### config.mk
export PLATFORM = ihp-sg13g2
export DESIGN_NAME = prog_load_ctrl
export DESIGN_NICKNAME = d
export VERILOG_FILES = /design/src/rtl/prog_load_pkg.sv /design/src/rtl/prog_load_timer.sv /design/src/rtl/prog_load_ctrl.sv
export SDC_FILE = /design/constraint.sdc
export NUM_CORES = 1
export LEC_CHECK = 0
export BUFFER_PORTS_ARGS = -buffer_cell sg13g2_buf_2
export CAP_MARGIN = 10
export CORE_MARGIN = 20
export CORE_UTILIZATION = 50
export CTS_CLUSTER_SIZE = 7
export DETAILED_ROUTE_END_ITERATION = 6
export GPL_ROUTABILITY_DRIVEN = 0
export HOLD_SLACK_MARGIN = 0.03
export PLACE_DENSITY = 0.72
export SLEW_MARGIN = 20
export SYNTH_ARGS = -nofsm -noshare
export SYNTH_HDL_FRONTEND = slang
export SYNTH_HIERARCHICAL = 1
export SYNTH_SLANG_ARGS = --single-unit
### constraint.sdc
create_clock -name clk -period 2.71 [get_ports clk]
set_input_delay 0.4065 -clock clk [delete_from_list [all_inputs] [get_ports clk]]
set_output_delay 0.4065 -clock clk [all_outputs]
set_load 0.005 [all_outputs]
### src/rtl/prog_load_pkg.sv
// Shared types and helpers for the UART program loader.
// Frame: 2 header bytes (word count), 4 bytes per word LSB first, 1 checksum byte.
package prog_load_pkg;

    typedef enum logic [2:0] {
        IDLE, HDR0, HDR1, DATA, WRITE, CSUM, DONE, ERR
    } state_t;

    localparam int HDR_BYTES      = 2;
    localparam int BYTES_PER_WORD = 4;

    // A word count is usable when it is non-zero and fits the ROM.
    function automatic logic count_ok(input logic [15:0] n, input int addr_w);
        return (n != 16'd0) && ({16'd0, n} <= (32'd1 << addr_w));
    endfunction

endpackage

### src/rtl/prog_load_timer.sv
// Inter-byte idle timer for the program loader.
// expired is high in the cycle the count reaches TIMEOUT_CYCLES while enabled.
module prog_load_timer #(
    parameter int TIMEOUT_CYCLES = 1_000_000
) (
    input  logic clk,
    input  logic rst,
    input  logic clr,
    input  logic en,
    output logic expired
);

    localparam int CW = $clog2(TIMEOUT_CYCLES + 1);

    logic [CW-1:0] cnt;

    assign expired = en && (cnt == CW'(TIMEOUT_CYCLES - 1));

    always_ff @(posedge clk) begin
        if (rst || clr) begin
            cnt <= '0;
        end else if (en && !expired) begin
            cnt <= cnt + CW'(1);
        end
    end

endmodule

### src/rtl/prog_load_ctrl.sv
// UART program download sequencer: parses the byte frame, writes the ROM
// through the upg_* port and holds the CPU in reset while the image changes.
module prog_load_ctrl
    import prog_load_pkg::*;
#(
    parameter int ADDR_W         = 14,
    parameter int TIMEOUT_CYCLES = 1_000_000
) (
    input  logic              clk,
    input  logic              rst,
    input  logic              start,
    input  logic              rx_valid,
    input  logic [7:0]        rx_data,
    output logic              rx_ready,
    output logic              upg_rst_o,
    output logic              upg_wen_o,
    output logic [ADDR_W-1:0] upg_adr_o,
    output logic [31:0]       upg_dat_o,
    output logic              upg_done_o,
    output logic              cpu_hold,
    output logic              load_err,
    output logic [15:0]       words_loaded
);

    state_t      state;
    logic [15:0] n_words;
    logic [31:0] word;
    logic [1:0]  byte_idx;
    logic [7:0]  sum8;

    logic accept;
    logic start_go;
    logic expired;
    logic err_now;
    logic [31:0] next_word;

    always_comb begin
        rx_ready = (state == HDR0) || (state == HDR1)
                || (state == DATA) || (state == CSUM);
    end

    assign accept    = rx_valid && rx_ready;
    assign start_go  = start && ((state == IDLE) || (state == DONE)
                              || (state == ERR));
    assign next_word = {rx_data, word[31:8]};

    // Any failure condition this cycle: idle timeout, bad count, bad checksum.
    assign err_now = expired
        || (state == HDR1 && accept
            && !count_ok({rx_data, n_words[7:0]}, ADDR_W))
        || (state == CSUM && accept && rx_data != sum8);

    prog_load_timer #(
        .TIMEOUT_CYCLES(TIMEOUT_CYCLES)
    ) u_timer (
        .clk    (clk),
        .rst    (rst),
        .clr    (accept || start_go),
        .en     (rx_ready && !accept),
        .expired(expired)
    );

    always_ff @(posedge clk) begin
        if (rst) begin
            state        <= IDLE;
            upg_rst_o    <= 1'b1;
            upg_wen_o    <= 1'b0;
            upg_adr_o    <= '0;
            upg_dat_o    <= '0;
            upg_done_o   <= 1'b0;
            cpu_hold     <= 1'b0;
            load_err     <= 1'b0;
            words_loaded <= '0;
            n_words      <= '0;
            word         <= '0;
            byte_idx     <= '0;
            sum8         <= '0;
        end else begin
            upg_wen_o <= 1'b0;
            if (err_now) begin
                state      <= ERR;
                load_err   <= 1'b1;
                upg_done_o <= 1'b0;
                cpu_hold   <= 1'b1;
                upg_rst_o  <= 1'b1;
            end else begin
                unique case (state)
                    IDLE, DONE, ERR: begin
                        if (start_go) begin
                            state        <= HDR0;
                            upg_done_o   <= 1'b0;
                            load_err     <= 1'b0;
                            words_loaded <= '0;
                            byte_idx     <= '0;
                            sum8         <= '0;
                            cpu_hold     <= 1'b1;
                            upg_rst_o    <= 1'b0;
                        end else if (state == DONE) begin
                            state <= IDLE;
                        end
                    end
                    HDR0: begin
                        if (accept) begin
                            n_words[7:0] <= rx_data;
                            state        <= HDR1;
                        end
                    end
                    HDR1: begin
                        if (accept) begin
                            n_words[15:8] <= rx_data;
                            state         <= DATA;
                        end
                    end
                    DATA: begin
                        if (accept) begin
                            word     <= next_word;
                            sum8     <= sum8 + rx_data;
                            byte_idx <= byte_idx + 2'd1;
                            if (byte_idx == 2'(BYTES_PER_WORD - 1)) begin
                                state        <= WRITE;
                                upg_wen_o    <= 1'b1;
                                upg_adr_o    <= words_loaded[ADDR_W-1:0];
                                upg_dat_o    <= next_word;
                                words_loaded <= words_loaded + 16'd1;
                            end
                        end
                    end
                    WRITE: begin
                        state <= (words_loaded == n_words) ? CSUM : DATA;
                    end
                    CSUM: begin
                        if (accept) begin
                            state      <= DONE;
                            upg_done_o <= 1'b1;
                            cpu_hold   <= 1'b0;
                            upg_rst_o  <= 1'b1;
                        end
                    end
                endcase
            end
        end
    end

endmodule

==> out/metrics.cfg, run 1 <==
[status]
outcome=complete, but fails checks
failed_checks=fanout limit

[floorplanning]
die_h_um=202
start_util_pct=51.2
ios=80
die_w_um=202
core_um2=25700
nWellTaps=0
num_rows=42
die_area_um2=40900

[pwr]
combPwrFrac_pct=8.2
switching_share_pct=18.5
leakagePower_nw=676
p_seq_share_pct=49.4
p_int_mw=4.83
p_clk_share_pct=42.4
ir_worst_vdd_uv=9400
pwr_density_cell_nw_per_um2=365
switchingPower_mw=1.09

[global_routing]
grt_pass1_vias=6221
grt-ovfl-total=0
grt_start_max_net_pins=17
antenna_found_initial=0
grt_pass1_wl_mm=39.9
gr-usage-all-layers_pct=8.21

[drt]
wl_mm=24.8
vias_per_cell=5.54
drc=0
via_count=5994
dr.pass1.iters=4
ant_nets=0
first_iter_violations=268
post_drt_wl_per_cell_um=23.0

[setup_path]
crit_family=simple AND/OR/NAND/NOR gates
startpoint_type=register
reg2reg_depth=12
cp_num_cells=12
arrival_ns=2.34
cp_num_buf_inv=4
criticalPathCategory=reg -> reg
required_ns=2.96
cp_slowest_stage_delay_ns=0.47
end_kind=register
crit_fanout=8
worstPathCellList=inv_1 -> nor2_1 -> nor3_1 -> buf_1 -> nand3_1 -> nor2_1 -> nor3_1 -> buf_1 -> buf_1 -> a21o_1 -> a21oi_1 -> nor2_1
crit_slowest_cell=nor3_1

[sta]
drv_fanout=1
finalHoldViolCount=0
skew_ns=0.00733
worst_pin_slew_ns=0.559
max-slew-margin-rel_pct=77.7
finalSetupTns_ns=0
period_minus_slack_ns=2.10
finalSetupViolCount=0
layout_setup_ws_ns=0.613
fin_crit_sh_pct=77.4
fmax_mhz=477
slew_viol_final=0
rsz0062_at_grt=no

[finish]
syn_to_final_growth_pct=23.6
nNetsFinal=1083
fin_util_pct=63.2
final_cell_area_um2=16200
drive_gt1_share_pct=13.3
diodes=0

[clock_tree]
cts_setup_buffers=0
cts_tree=built
clkTransAtPathRegs_ns=0.03
clk_latency_ns=0.37
root_buffer=buf_8
cts_resized=0
cts_sinks=140
hold_buffers=0
ctsHtreeMaxLevel=5
cts_max_path_buffers=3
numCtsBuffers=49

[synth]
synth_common_cells=nand2_1 (172), dfrbpq_1 (140), a21oi_1 (119)
netlist.area_leader.share_pct=52.2
yosys_warnings=4
synth_top_area_cell=dfrbpq_1
synth_cells=806
yosysMostFrequentCell=nand2_1
ys_seq_area_share_pct=52.2
synth_cell_types=36
ys_ff_latch=140
ys.flop_type=dfrbpq_1
syn_area_um2=13100
synthTopCellsByArea=dfrbpq_1 (52%), nand2_1 (9.5%), a21oi_1 (8.2%)
syn_area_per_cell_um2=16.3

[placement]
dp_hpwl_mm=18.7
pre_cts_ws_ns=0.442
io_buffers=79
post_dp_cell_area_um2=14700

[run]
maxCapViolations=0

[min_path]
holdCritPathClass=in -> reg
hold_path_depth=3

-- per-layer routing --
metal	vias to the layer above	wire [um]	global-route usage, %
Metal1	3219	-	-
Metal2	2654	13200	20.9
Metal3	121	10800	12.8
Metal4	0	805	0
Metal5	-	0	0
-- cells in the final DEF (no fill, tap or decap), types with 15 or more instances in the layout --
master      n
xnor2_1    15
xor2_1     30
nand4_1    20
tiehi     140
inv_1      32
buf_2      82
buf_1      59
dfrbpq_1  140
buf_16     16
and2_1     25
a21oi_1   119
nor2_1     44
o21ai_1    29
nand3_1    15
nor3_1     15
buf_8      34
nand2_1   172
-- final timing paths --
| check | end | slack (ns) | startpoint |
|---|---|---|---|
| setup / recovery | sum8[3] | 0.61 | state[2] |
| hold reg to reg | n_words[15] | 0.29 | n_words[15] |
| setup reg to reg | sum8[3] | 0.61 | state[2] |
| hold / removal | upg_dat_o[30] | 0.27 | rx_data[6] |
-- power by group through the flow --
| stage | combinational (mW) | clock (mW) | sequential [mW] |
|---|---|---|---|
| floorplan | 0.403 | 0 | 2.93 |
| global placement | 0.477 | 0 | 2.95 |
| detailed placement | 0.482 | 0 | 2.95 |
| CTS | 0.485 | 2.54 | 2.93 |
| global route | 0.551 | 2.66 | 2.94 |
| finish | 0.486 | 2.51 | 2.93 |
-- through the flow --
step / total power [mW] / hold slack (ns) / cells
floorplan: 3.34 / 0.263 / 944
global placement: 3.43 / 0.276 / 1020
detailed placement: 3.44 / 0.278 / 1020
CTS: 5.96 / 0.243 / 1081
global route: 6.14 / 0.250 / 1081
finish: 5.93 / 0.269 / 1081
-- layout make-up --
type / count / area, um^2
clock buffers: 49 / 1500
clock inverters: 12 / 65.3
fillers: 1320 / 9440
inverters: 21 / 116
multi-input cells: 576 / 5470
flip-flops and latches: 140 / 6860
tie cells: 140 / 1020
repair buffers: 143 / 1210
-- worst reg2reg max path, stage by stage, from the launching register on --
cell and delay [ns]:
dfrbpq_1 0.23, inv_1 0.12, nor2_1 0.12, nor3_1 0.07
buf_1 0.13, nand3_1 0.08, nor2_1 0.11, nor3_1 0.47
buf_1 0.26, buf_1 0.15, a21o_1 0.12, a21oi_1 0.06
nor2_1 0.05
-- cell families after synthesis --
logic type / Yosys count / synth area share (%)
muxes: 11 / 1.52
AOI/OAI and AO/OA: 163 / 11.7
DFF: 140 / 52.2
buffers and inverters: 88 / 6.06
and+or+nand+nor: 357 / 23.4
other: 2 / 0.110
xor gates and xnor gates: 45 / 4.97
-- state kept, by name, indices dropped and copies added, names as in the netlist --
| register | flops |
|---|---|
| state | 3 |
| words_loaded | 16 |
| word | 24 |
| load_err | 1 |
| cpu_hold | 1 |
| upg_done_o | 1 |
| upg_adr_o | 14 |
| upg_dat_o | 32 |
| n_words | 16 |
| byte_idx | 2 |
| upg_wen_o | 1 |
| u_timer/cnt | 20 |
| sum8 | 8 |
| upg_rst_o | 1 |
Note: power is estimated with default switching activity, not from simulation.
==> inputs of run 2 (changes only) <==
Clock period 2.71 ns to 2 ns, I/O delays scaled along.
==> run 2 against run 1 <==
The run still ends with fanout limit unresolved. Cell count rose by 0.83%. Clock skew fell by 0.0024 ns. Non-clock buffer count is 9 higher. Final area grew 0.44%. Worst setup slack worse by 0.39 ns.
==> out/metrics.cfg, run 2 (synthesized netlist as in run 1, its figures left out) <==
[setup_path]
arrival_ns=2.03  ; -0.31 ns
worstPathCellList=nor4_1 -> nand4_1 -> mux2_1 -> a221oi_1 -> buf_1 -> and2_1 -> mux2_1 -> and2_1
r2r-end=n_words[11]
cp_slowest_stage_delay_ns=0.28  ; -0.19 ns
crit_fanout=8  ; unchanged
r2r-start=n_words[2]
reg2reg_depth=8  ; -4
end_kind=register
crit_slowest_cell=and2_1
criticalPathCategory=reg -> reg
reg2reg_slack_ns=0.22  ; -0.39 ns
startpoint_type=register
required_ns=2.25  ; -0.71 ns

[sta]
finalSetupViolCount=0  ; unchanged
finalHoldViolCount=0  ; unchanged
fmax_mhz=563  ; +18%
worst_pin_slew_ns=0.345  ; -0.214 ns
slew_viol_final=0  ; unchanged
skew_ns=0.00497  ; -0.00236 ns
period_minus_slack_ns=1.78  ; -0.320 ns
finalSetupTns_ns=0  ; unchanged
layout_setup_ws_ns=0.223  ; -0.390 ns
drv_fanout=1  ; unchanged
rsz0062_at_grt=no
max-slew-margin-rel_pct=86.2  ; +8.6 points
fin_crit_sh_pct=88.9  ; +11 points

[finish]
final_common_cell=nand2_1
final_cell_mix=nand2_1 (172), dfrbpq_1 (140), tiehi (140), a21oi_1 (119), buf_2 (83)
fin_util_pct=63.5  ; +0.28 points
largest_reg_flops=32  ; unchanged
reg_top3=upg_dat_o: 32 flops, word: 24 flops, u_timer/cnt: 20 flops
instances_no_fill=1090  ; +0.83%
syn_to_final_growth_pct=24.1
final_cell_area_um2=16300  ; +0.44%
largest_register=upg_dat_o
nNetsFinal=1092  ; +0.83%
drive_gt1_share_pct=13.4  ; +0.073 points
diodes=0  ; unchanged

[run]
maxCapViolations=0  ; unchanged

[drt]
wl_metal3_mm=10.6  ; -2.3%
metal2Wirelength_mm=13.3  ; +1.0%
post_drt_wl_per_cell_um=22.3  ; -2.8%
wl_mm=24.3  ; -2.0%
ant_nets=0  ; unchanged
dr.pass1.iters=4  ; unchanged
drc=0  ; unchanged
vias_per_cell=5.48  ; -1.2%
wl_metal4_um=417  ; -48%
first_iter_violations=198  ; -26%
via_count=5974  ; -0.33%

[placement]
pre_cts_ws_ns=0.101  ; -0.341 ns
post_dp_cell_area_um2=14700  ; +0.46%
dp_cells=1029  ; +0.88%
io_buffers=79  ; unchanged
dp_hpwl_mm=18.6  ; -0.31%

[clock_tree]
ctsHtreeMaxLevel=5  ; unchanged
numCtsBuffers=49  ; unchanged
root_buffer=buf_8
clkTransAtPathRegs_ns=0.03  ; about the same
cts_max_path_buffers=3  ; unchanged
clk_latency_ns=0.37  ; about the same
cts_tree=built
cts_sinks=140  ; unchanged
cts_setup_buffers=0  ; unchanged
hold_buffers=0  ; unchanged
cts_resized=0  ; unchanged

[pwr]
ir_worst_vdd_uv=13500  ; +44%
leakagePower_nw=672  ; -0.65%
pwr_density_cell_nw_per_um2=492  ; +35%

[floorplanning]
die_area_um2=40900  ; unchanged
ios=80  ; unchanged
die_w_um=202  ; unchanged
nWellTaps=0  ; unchanged
start_util_pct=51.2  ; unchanged
core_um2=25700  ; unchanged
die_h_um=202  ; unchanged
num_rows=42  ; unchanged

[min_path]
holdPathEnd=load_err
holdCritPathClass=in -> reg
min-delay-start=rst
hold_path_depth=2  ; -1

[global_routing]
grt-ovfl-total=0  ; unchanged
antenna_found_initial=0  ; unchanged
grt_pass1_vias=6136  ; -1.4%
gr-usage-all-layers_pct=8.03  ; -0.17 points
grt_start_max_net_pins=17  ; unchanged
grt_pass1_wl_mm=39.1  ; -2.0%

[status]
failed_checks=fanout limit
outcome=complete, but fails checks

## run 2: how the worst max path moves through the flow
stage                    startpoint            end  slack, ns  cells past startpoint
floorplan                  state[2]  upg_adr_o[10]       0.11                     14
global placement         rx_data[0]     n_words[8]       0.16                      9
detailed placement       rx_data[0]    n_words[11]       0.10                      9
CTS                 u_timer/cnt[10]  upg_dat_o[23]       0.19                     10
global route               state[1]  upg_dat_o[17]       0.05                     11
finish                   n_words[2]    n_words[11]       0.22                      8
## run 2: through the flow
step                      hold WS [ns]  total power [mW]
after floorplan                  0.263              4.52
after global placement           0.282              4.65
after detailed placement         0.280              4.66
after CTS                        0.103              8.05
after global routing             0.108              8.28
final                            0.117              8.02
## run 2: layer usage
| metal | part of all wire, % | GRT usage (%) |
|---|---|---|
| Metal5 | 0 | 0 |
| Metal4 | 1.7 | 0.129 |
| Metal3 | 44 | 12.6 |
| Metal2 | 55 | 20.3 |
## run 2: power breakdown
group / switching, mW / total, mW / internal, mW
clock network: 0.999 / 3.38 / 2.39
registers: 0.0513 / 3.97 / 3.92
logic: 0.421 / 0.669 / 0.248
## run 2: area by class of cell
cell class | instances | area (um^2)
multi-input cells | 576 | 5480
clock buffers | 49 | 1500
repair buffers | 152 | 1280
flip-flops and latches | 140 | 6860
fillers | 1332 | 9370
clock inverters | 12 | 65.3
inverters | 21 | 116
tie cells | 140 | 1020
## run 2: critical path: cells and delay by family, from the launching register on
| family | cells | cell delay, ns |
|---|---|---|
| AOI/OAI and AO/OA | 1 | 0.14 |
| DFF | 1 | 0.20 |
| buffers and inverters | 1 | 0.20 |
| muxes | 2 | 0.37 |
| and+or+nand+nor | 4 | 0.76 |
==> inputs of run 3 (changes only) <==
Settings changed: ABC_AREA set to 1, PLACE_DENSITY 0.72 to 0.73.
==> run 3 against run 2 <==
Flip-flop and latch count stayed put. Non-clock buffer count fell by 8. Power grew 2.3%. The run still ends with fanout limit unresolved. Worst hold slack improved by 0.069 ns. Critical path type unchanged. Die area fell by 3.4%. Critical path depth increased by 10. Critical endpoint is now upg_dat_o[26]. Largest cell class unchanged. Synthesized cell count fell by 0.87%.
==> out/metrics.cfg, run 3 <==
[status]
outcome=complete, but fails checks
failed_checks=fanout limit

[global_routing]
gr-usage-all-layers_pct=8.36  ; +0.33 points
antenna_found_initial=0  ; unchanged
grt_pass1_vias=5945  ; -3.1%
grt_start_max_net_pins=17  ; unchanged
grt-ovfl-total=0  ; unchanged
grt_pass1_wl_mm=38.3  ; -2.0%

[sta]
fin_crit_sh_pct=90.1  ; +1.3 points
finalSetupTns_ns=0  ; unchanged
period_minus_slack_ns=1.80  ; +0.0254 ns
worst_pin_slew_ns=0.292  ; -0.0531 ns
max-slew-margin-rel_pct=88.4  ; +2.1 points
drv_fanout=1  ; unchanged
finalSetupViolCount=0  ; unchanged
layout_setup_ws_ns=0.197  ; -0.0254 ns
fmax_mhz=555  ; -1.4%
skew_ns=0.0105  ; +0.00553 ns
finalHoldViolCount=0  ; unchanged
slew_viol_final=0  ; unchanged

[min_path]
holdCritPathClass=in -> reg
min-delay-start=rx_data[3]

[drt]
post_drt_wl_per_cell_um=22.4  ; +0.37%
first_iter_violations=313  ; +58%
ant_nets=0  ; unchanged
drc=0  ; unchanged
dr.pass1.iters=4  ; unchanged
via_count=5931  ; -0.72%
wl_mm=24.6  ; +1.3%
vias_per_cell=5.39  ; -1.6%

[finish]
syn_to_final_growth_pct=26.7
nNetsFinal=1102  ; +0.92%
drive_gt1_share_pct=17.4  ; +4.0 points
nFillCells=1224  ; -8.1%
largest_register=upg_dat_o
diodes=0  ; unchanged
largest_reg_flops=32  ; unchanged
instances_no_fill=1100  ; +0.92%
final_common_cell=tiehi
reg_top3=upg_dat_o: 32 flops, word: 24 flops, u_timer/cnt: 20 flops
final_cell_area_um2=16000  ; -2.2%
final_cell_mix=tiehi (140), dfrbpq_1 (139), inv_1 (116), a21oi_1 (105), o21ai_1 (97)

[clock_tree]
cts_sinks=140  ; unchanged
clk_latency_ns=0.36  ; about the same
ctsHtreeMaxLevel=5  ; unchanged
numCtsBuffers=49  ; unchanged
cts_max_path_buffers=3  ; unchanged
cts_tree=built
root_buffer=buf_8
clkTransAtPathRegs_ns=0.03  ; about the same

[synth]
synth_common_cells=dfrbpq_1 (140), a21oi_1 (105), inv_1 (104)
syn_area_per_cell_um2=15.8  ; -3.3%
ys.flop_type=dfrbpq_1
synth_top_area_cell=dfrbpq_1
netlist.area_leader.share_pct=54.5  ; +2.3 points
syn_area_um2=12600  ; -4.2%
yosys_warnings=4  ; unchanged
ys_ff_latch=140  ; unchanged
synthTopCellsByArea=dfrbpq_1 (54%), a21oi_1 (7.6%), o21ai_1 (7.0%)
synth_cell_types=29  ; -19%
synth_cells=799  ; -0.87%
yosysMostFrequentCell=dfrbpq_1
ys_seq_area_share_pct=54.5  ; +2.3 points

[setup_path]
arrival_ns=2.04  ; about the same
startpoint_type=register
r2r-start=state[0]
crit_fanout=8  ; unchanged
criticalPathCategory=reg -> reg
critPathLaunch=state[0]
end_kind=register
required_ns=2.24  ; about the same

[pwr]
leakagePower_nw=633  ; -5.8%
power.total_mw=8.21  ; +2.3%
pwr_density_cell_nw_per_um2=515  ; +4.6%
ir_worst_vdd_uv=12800  ; -5.2%

[floorplanning]
die_h_um=199  ; -1.7%
die_w_um=199  ; -1.7%
start_util_pct=51.3  ; +0.12 points
die_area_um2=39500  ; -3.4%
nWellTaps=0  ; unchanged
core_um2=24500  ; -4.4%
num_rows=41  ; -2.4%
ios=80  ; unchanged

[run]
maxCapViolations=0  ; unchanged

[placement]
io_buffers=79  ; unchanged
dp_hpwl_mm=19.0  ; +2.3%
pre_cts_ws_ns=0.00609  ; -0.0950 ns
dp_cells=1038  ; +0.87%
post_dp_cell_area_um2=14300  ; -2.7%

run 3: cell count changes in the layout (fill, tap and decap cells not counted), sizes merged, moves of 11 or more:
cell,previous run,this run
xor2,30,10
o21ai,29,97
inv,33,123
mux2,11,0
and2,25,7
nor2,46,70
nand3,15,46
a21oi,119,105
nand2,172,84
nand4,20,9
nand2b,12,1
nor3,17,37
nor2b,0,11
run 3: final timing paths:
| check | endpoint | slack [ns] | depth (start not counted) |
|---|---|---|---|
| max | upg_dat_o[26] | 0.20 | 18 |
| max reg2reg | upg_dat_o[26] | 0.20 | 18 |
| min | upg_dat_o[27] | 0.19 | 3 |
| min reg2reg | word[11] | 0.29 | 2 |
run 3: cell families (layout without fill, tap and decap cells):
group | count (synthesis) | count (layout) | synth area share (%)
other cells | 2 | 140 | 0.115
buf+inv | 153 | 316 | 9.03
simple gates | 276 | 276 | 19.1
xor+xnor | 16 | 16 | 1.84
compound gates | 212 | 212 | 15.4
flops | 140 | 140 | 54.5
run 3: worst max-delay path, stage by stage, from the launching register on:
cell and delay, ns:
dfrbpq_2 0.21, inv_2 0.05, nor2_1 0.10, nor2_2 0.07, nor2_2 0.07, nand3b_1 0.09, nor2_1 0.07, nand3_1 0.11
inv_1 0.09, a21oi_1 0.06, nand2_2 0.08, nor2_2 0.05, nand2_2 0.06, nor2_2 0.05, buf_8 0.08, buf_2 0.11
buf_2 0.12, o21ai_1 0.14, a21oi_1 0.06
run 3: metrics by stage:
step / hold WS (ns) / utilization [%]
6_report: 0.186 / 65.0
5_1_grt: 0.166 / 65.0
4_1_cts: 0.156 / 64.8
3_5_place_dp: 0.285 / 58.4
3_3_place_gp: 0.282 / 58.4
2_1_floorplan: 0.269 / -
run 3: report_power, final:
group | total, mW | internal, mW | switching (mW)
sequential | 4.01 | 3.96 | 0.0511
clock | 3.39 | 2.38 | 1.00
combinational | 0.809 | 0.279 | 0.530
total | 8.21 | 6.63 | 1.58
run 3: what timing repair did:
| action | in CTS | in global routing |
|---|---|---|
| setup buffers | 0 | 1 |
| resized for setup | 0 | 9 |
| endpoints found under the setup margin | 0 | 80 |
| hold buffers | 0 | 0 |
run 3: routing by layer:
| layer | wire, um | GRT usage (%) | up-vias |
|---|---|---|---|
| Metal5 | 67 | 0 | - |
| Metal4 | 913 | 0 | 6 |
| Metal3 | 10800 | 13.3 | 119 |
| Metal2 | 12900 | 21.0 | 2600 |
| Metal1 | - | - | 3206 |
run 3: final cells by class:
type                       count  area, um^2  share of cell area [%]
inverter                     111         617                    3.87
sequential                   140        6860                    43.0
timing repair buffer         144        1300                    8.18
multi-input combinational    504        4590                    28.8
tie                          140        1020                    6.37
clock buffer                  49        1500                    9.43
clock inverter                12        65.3                   0.409
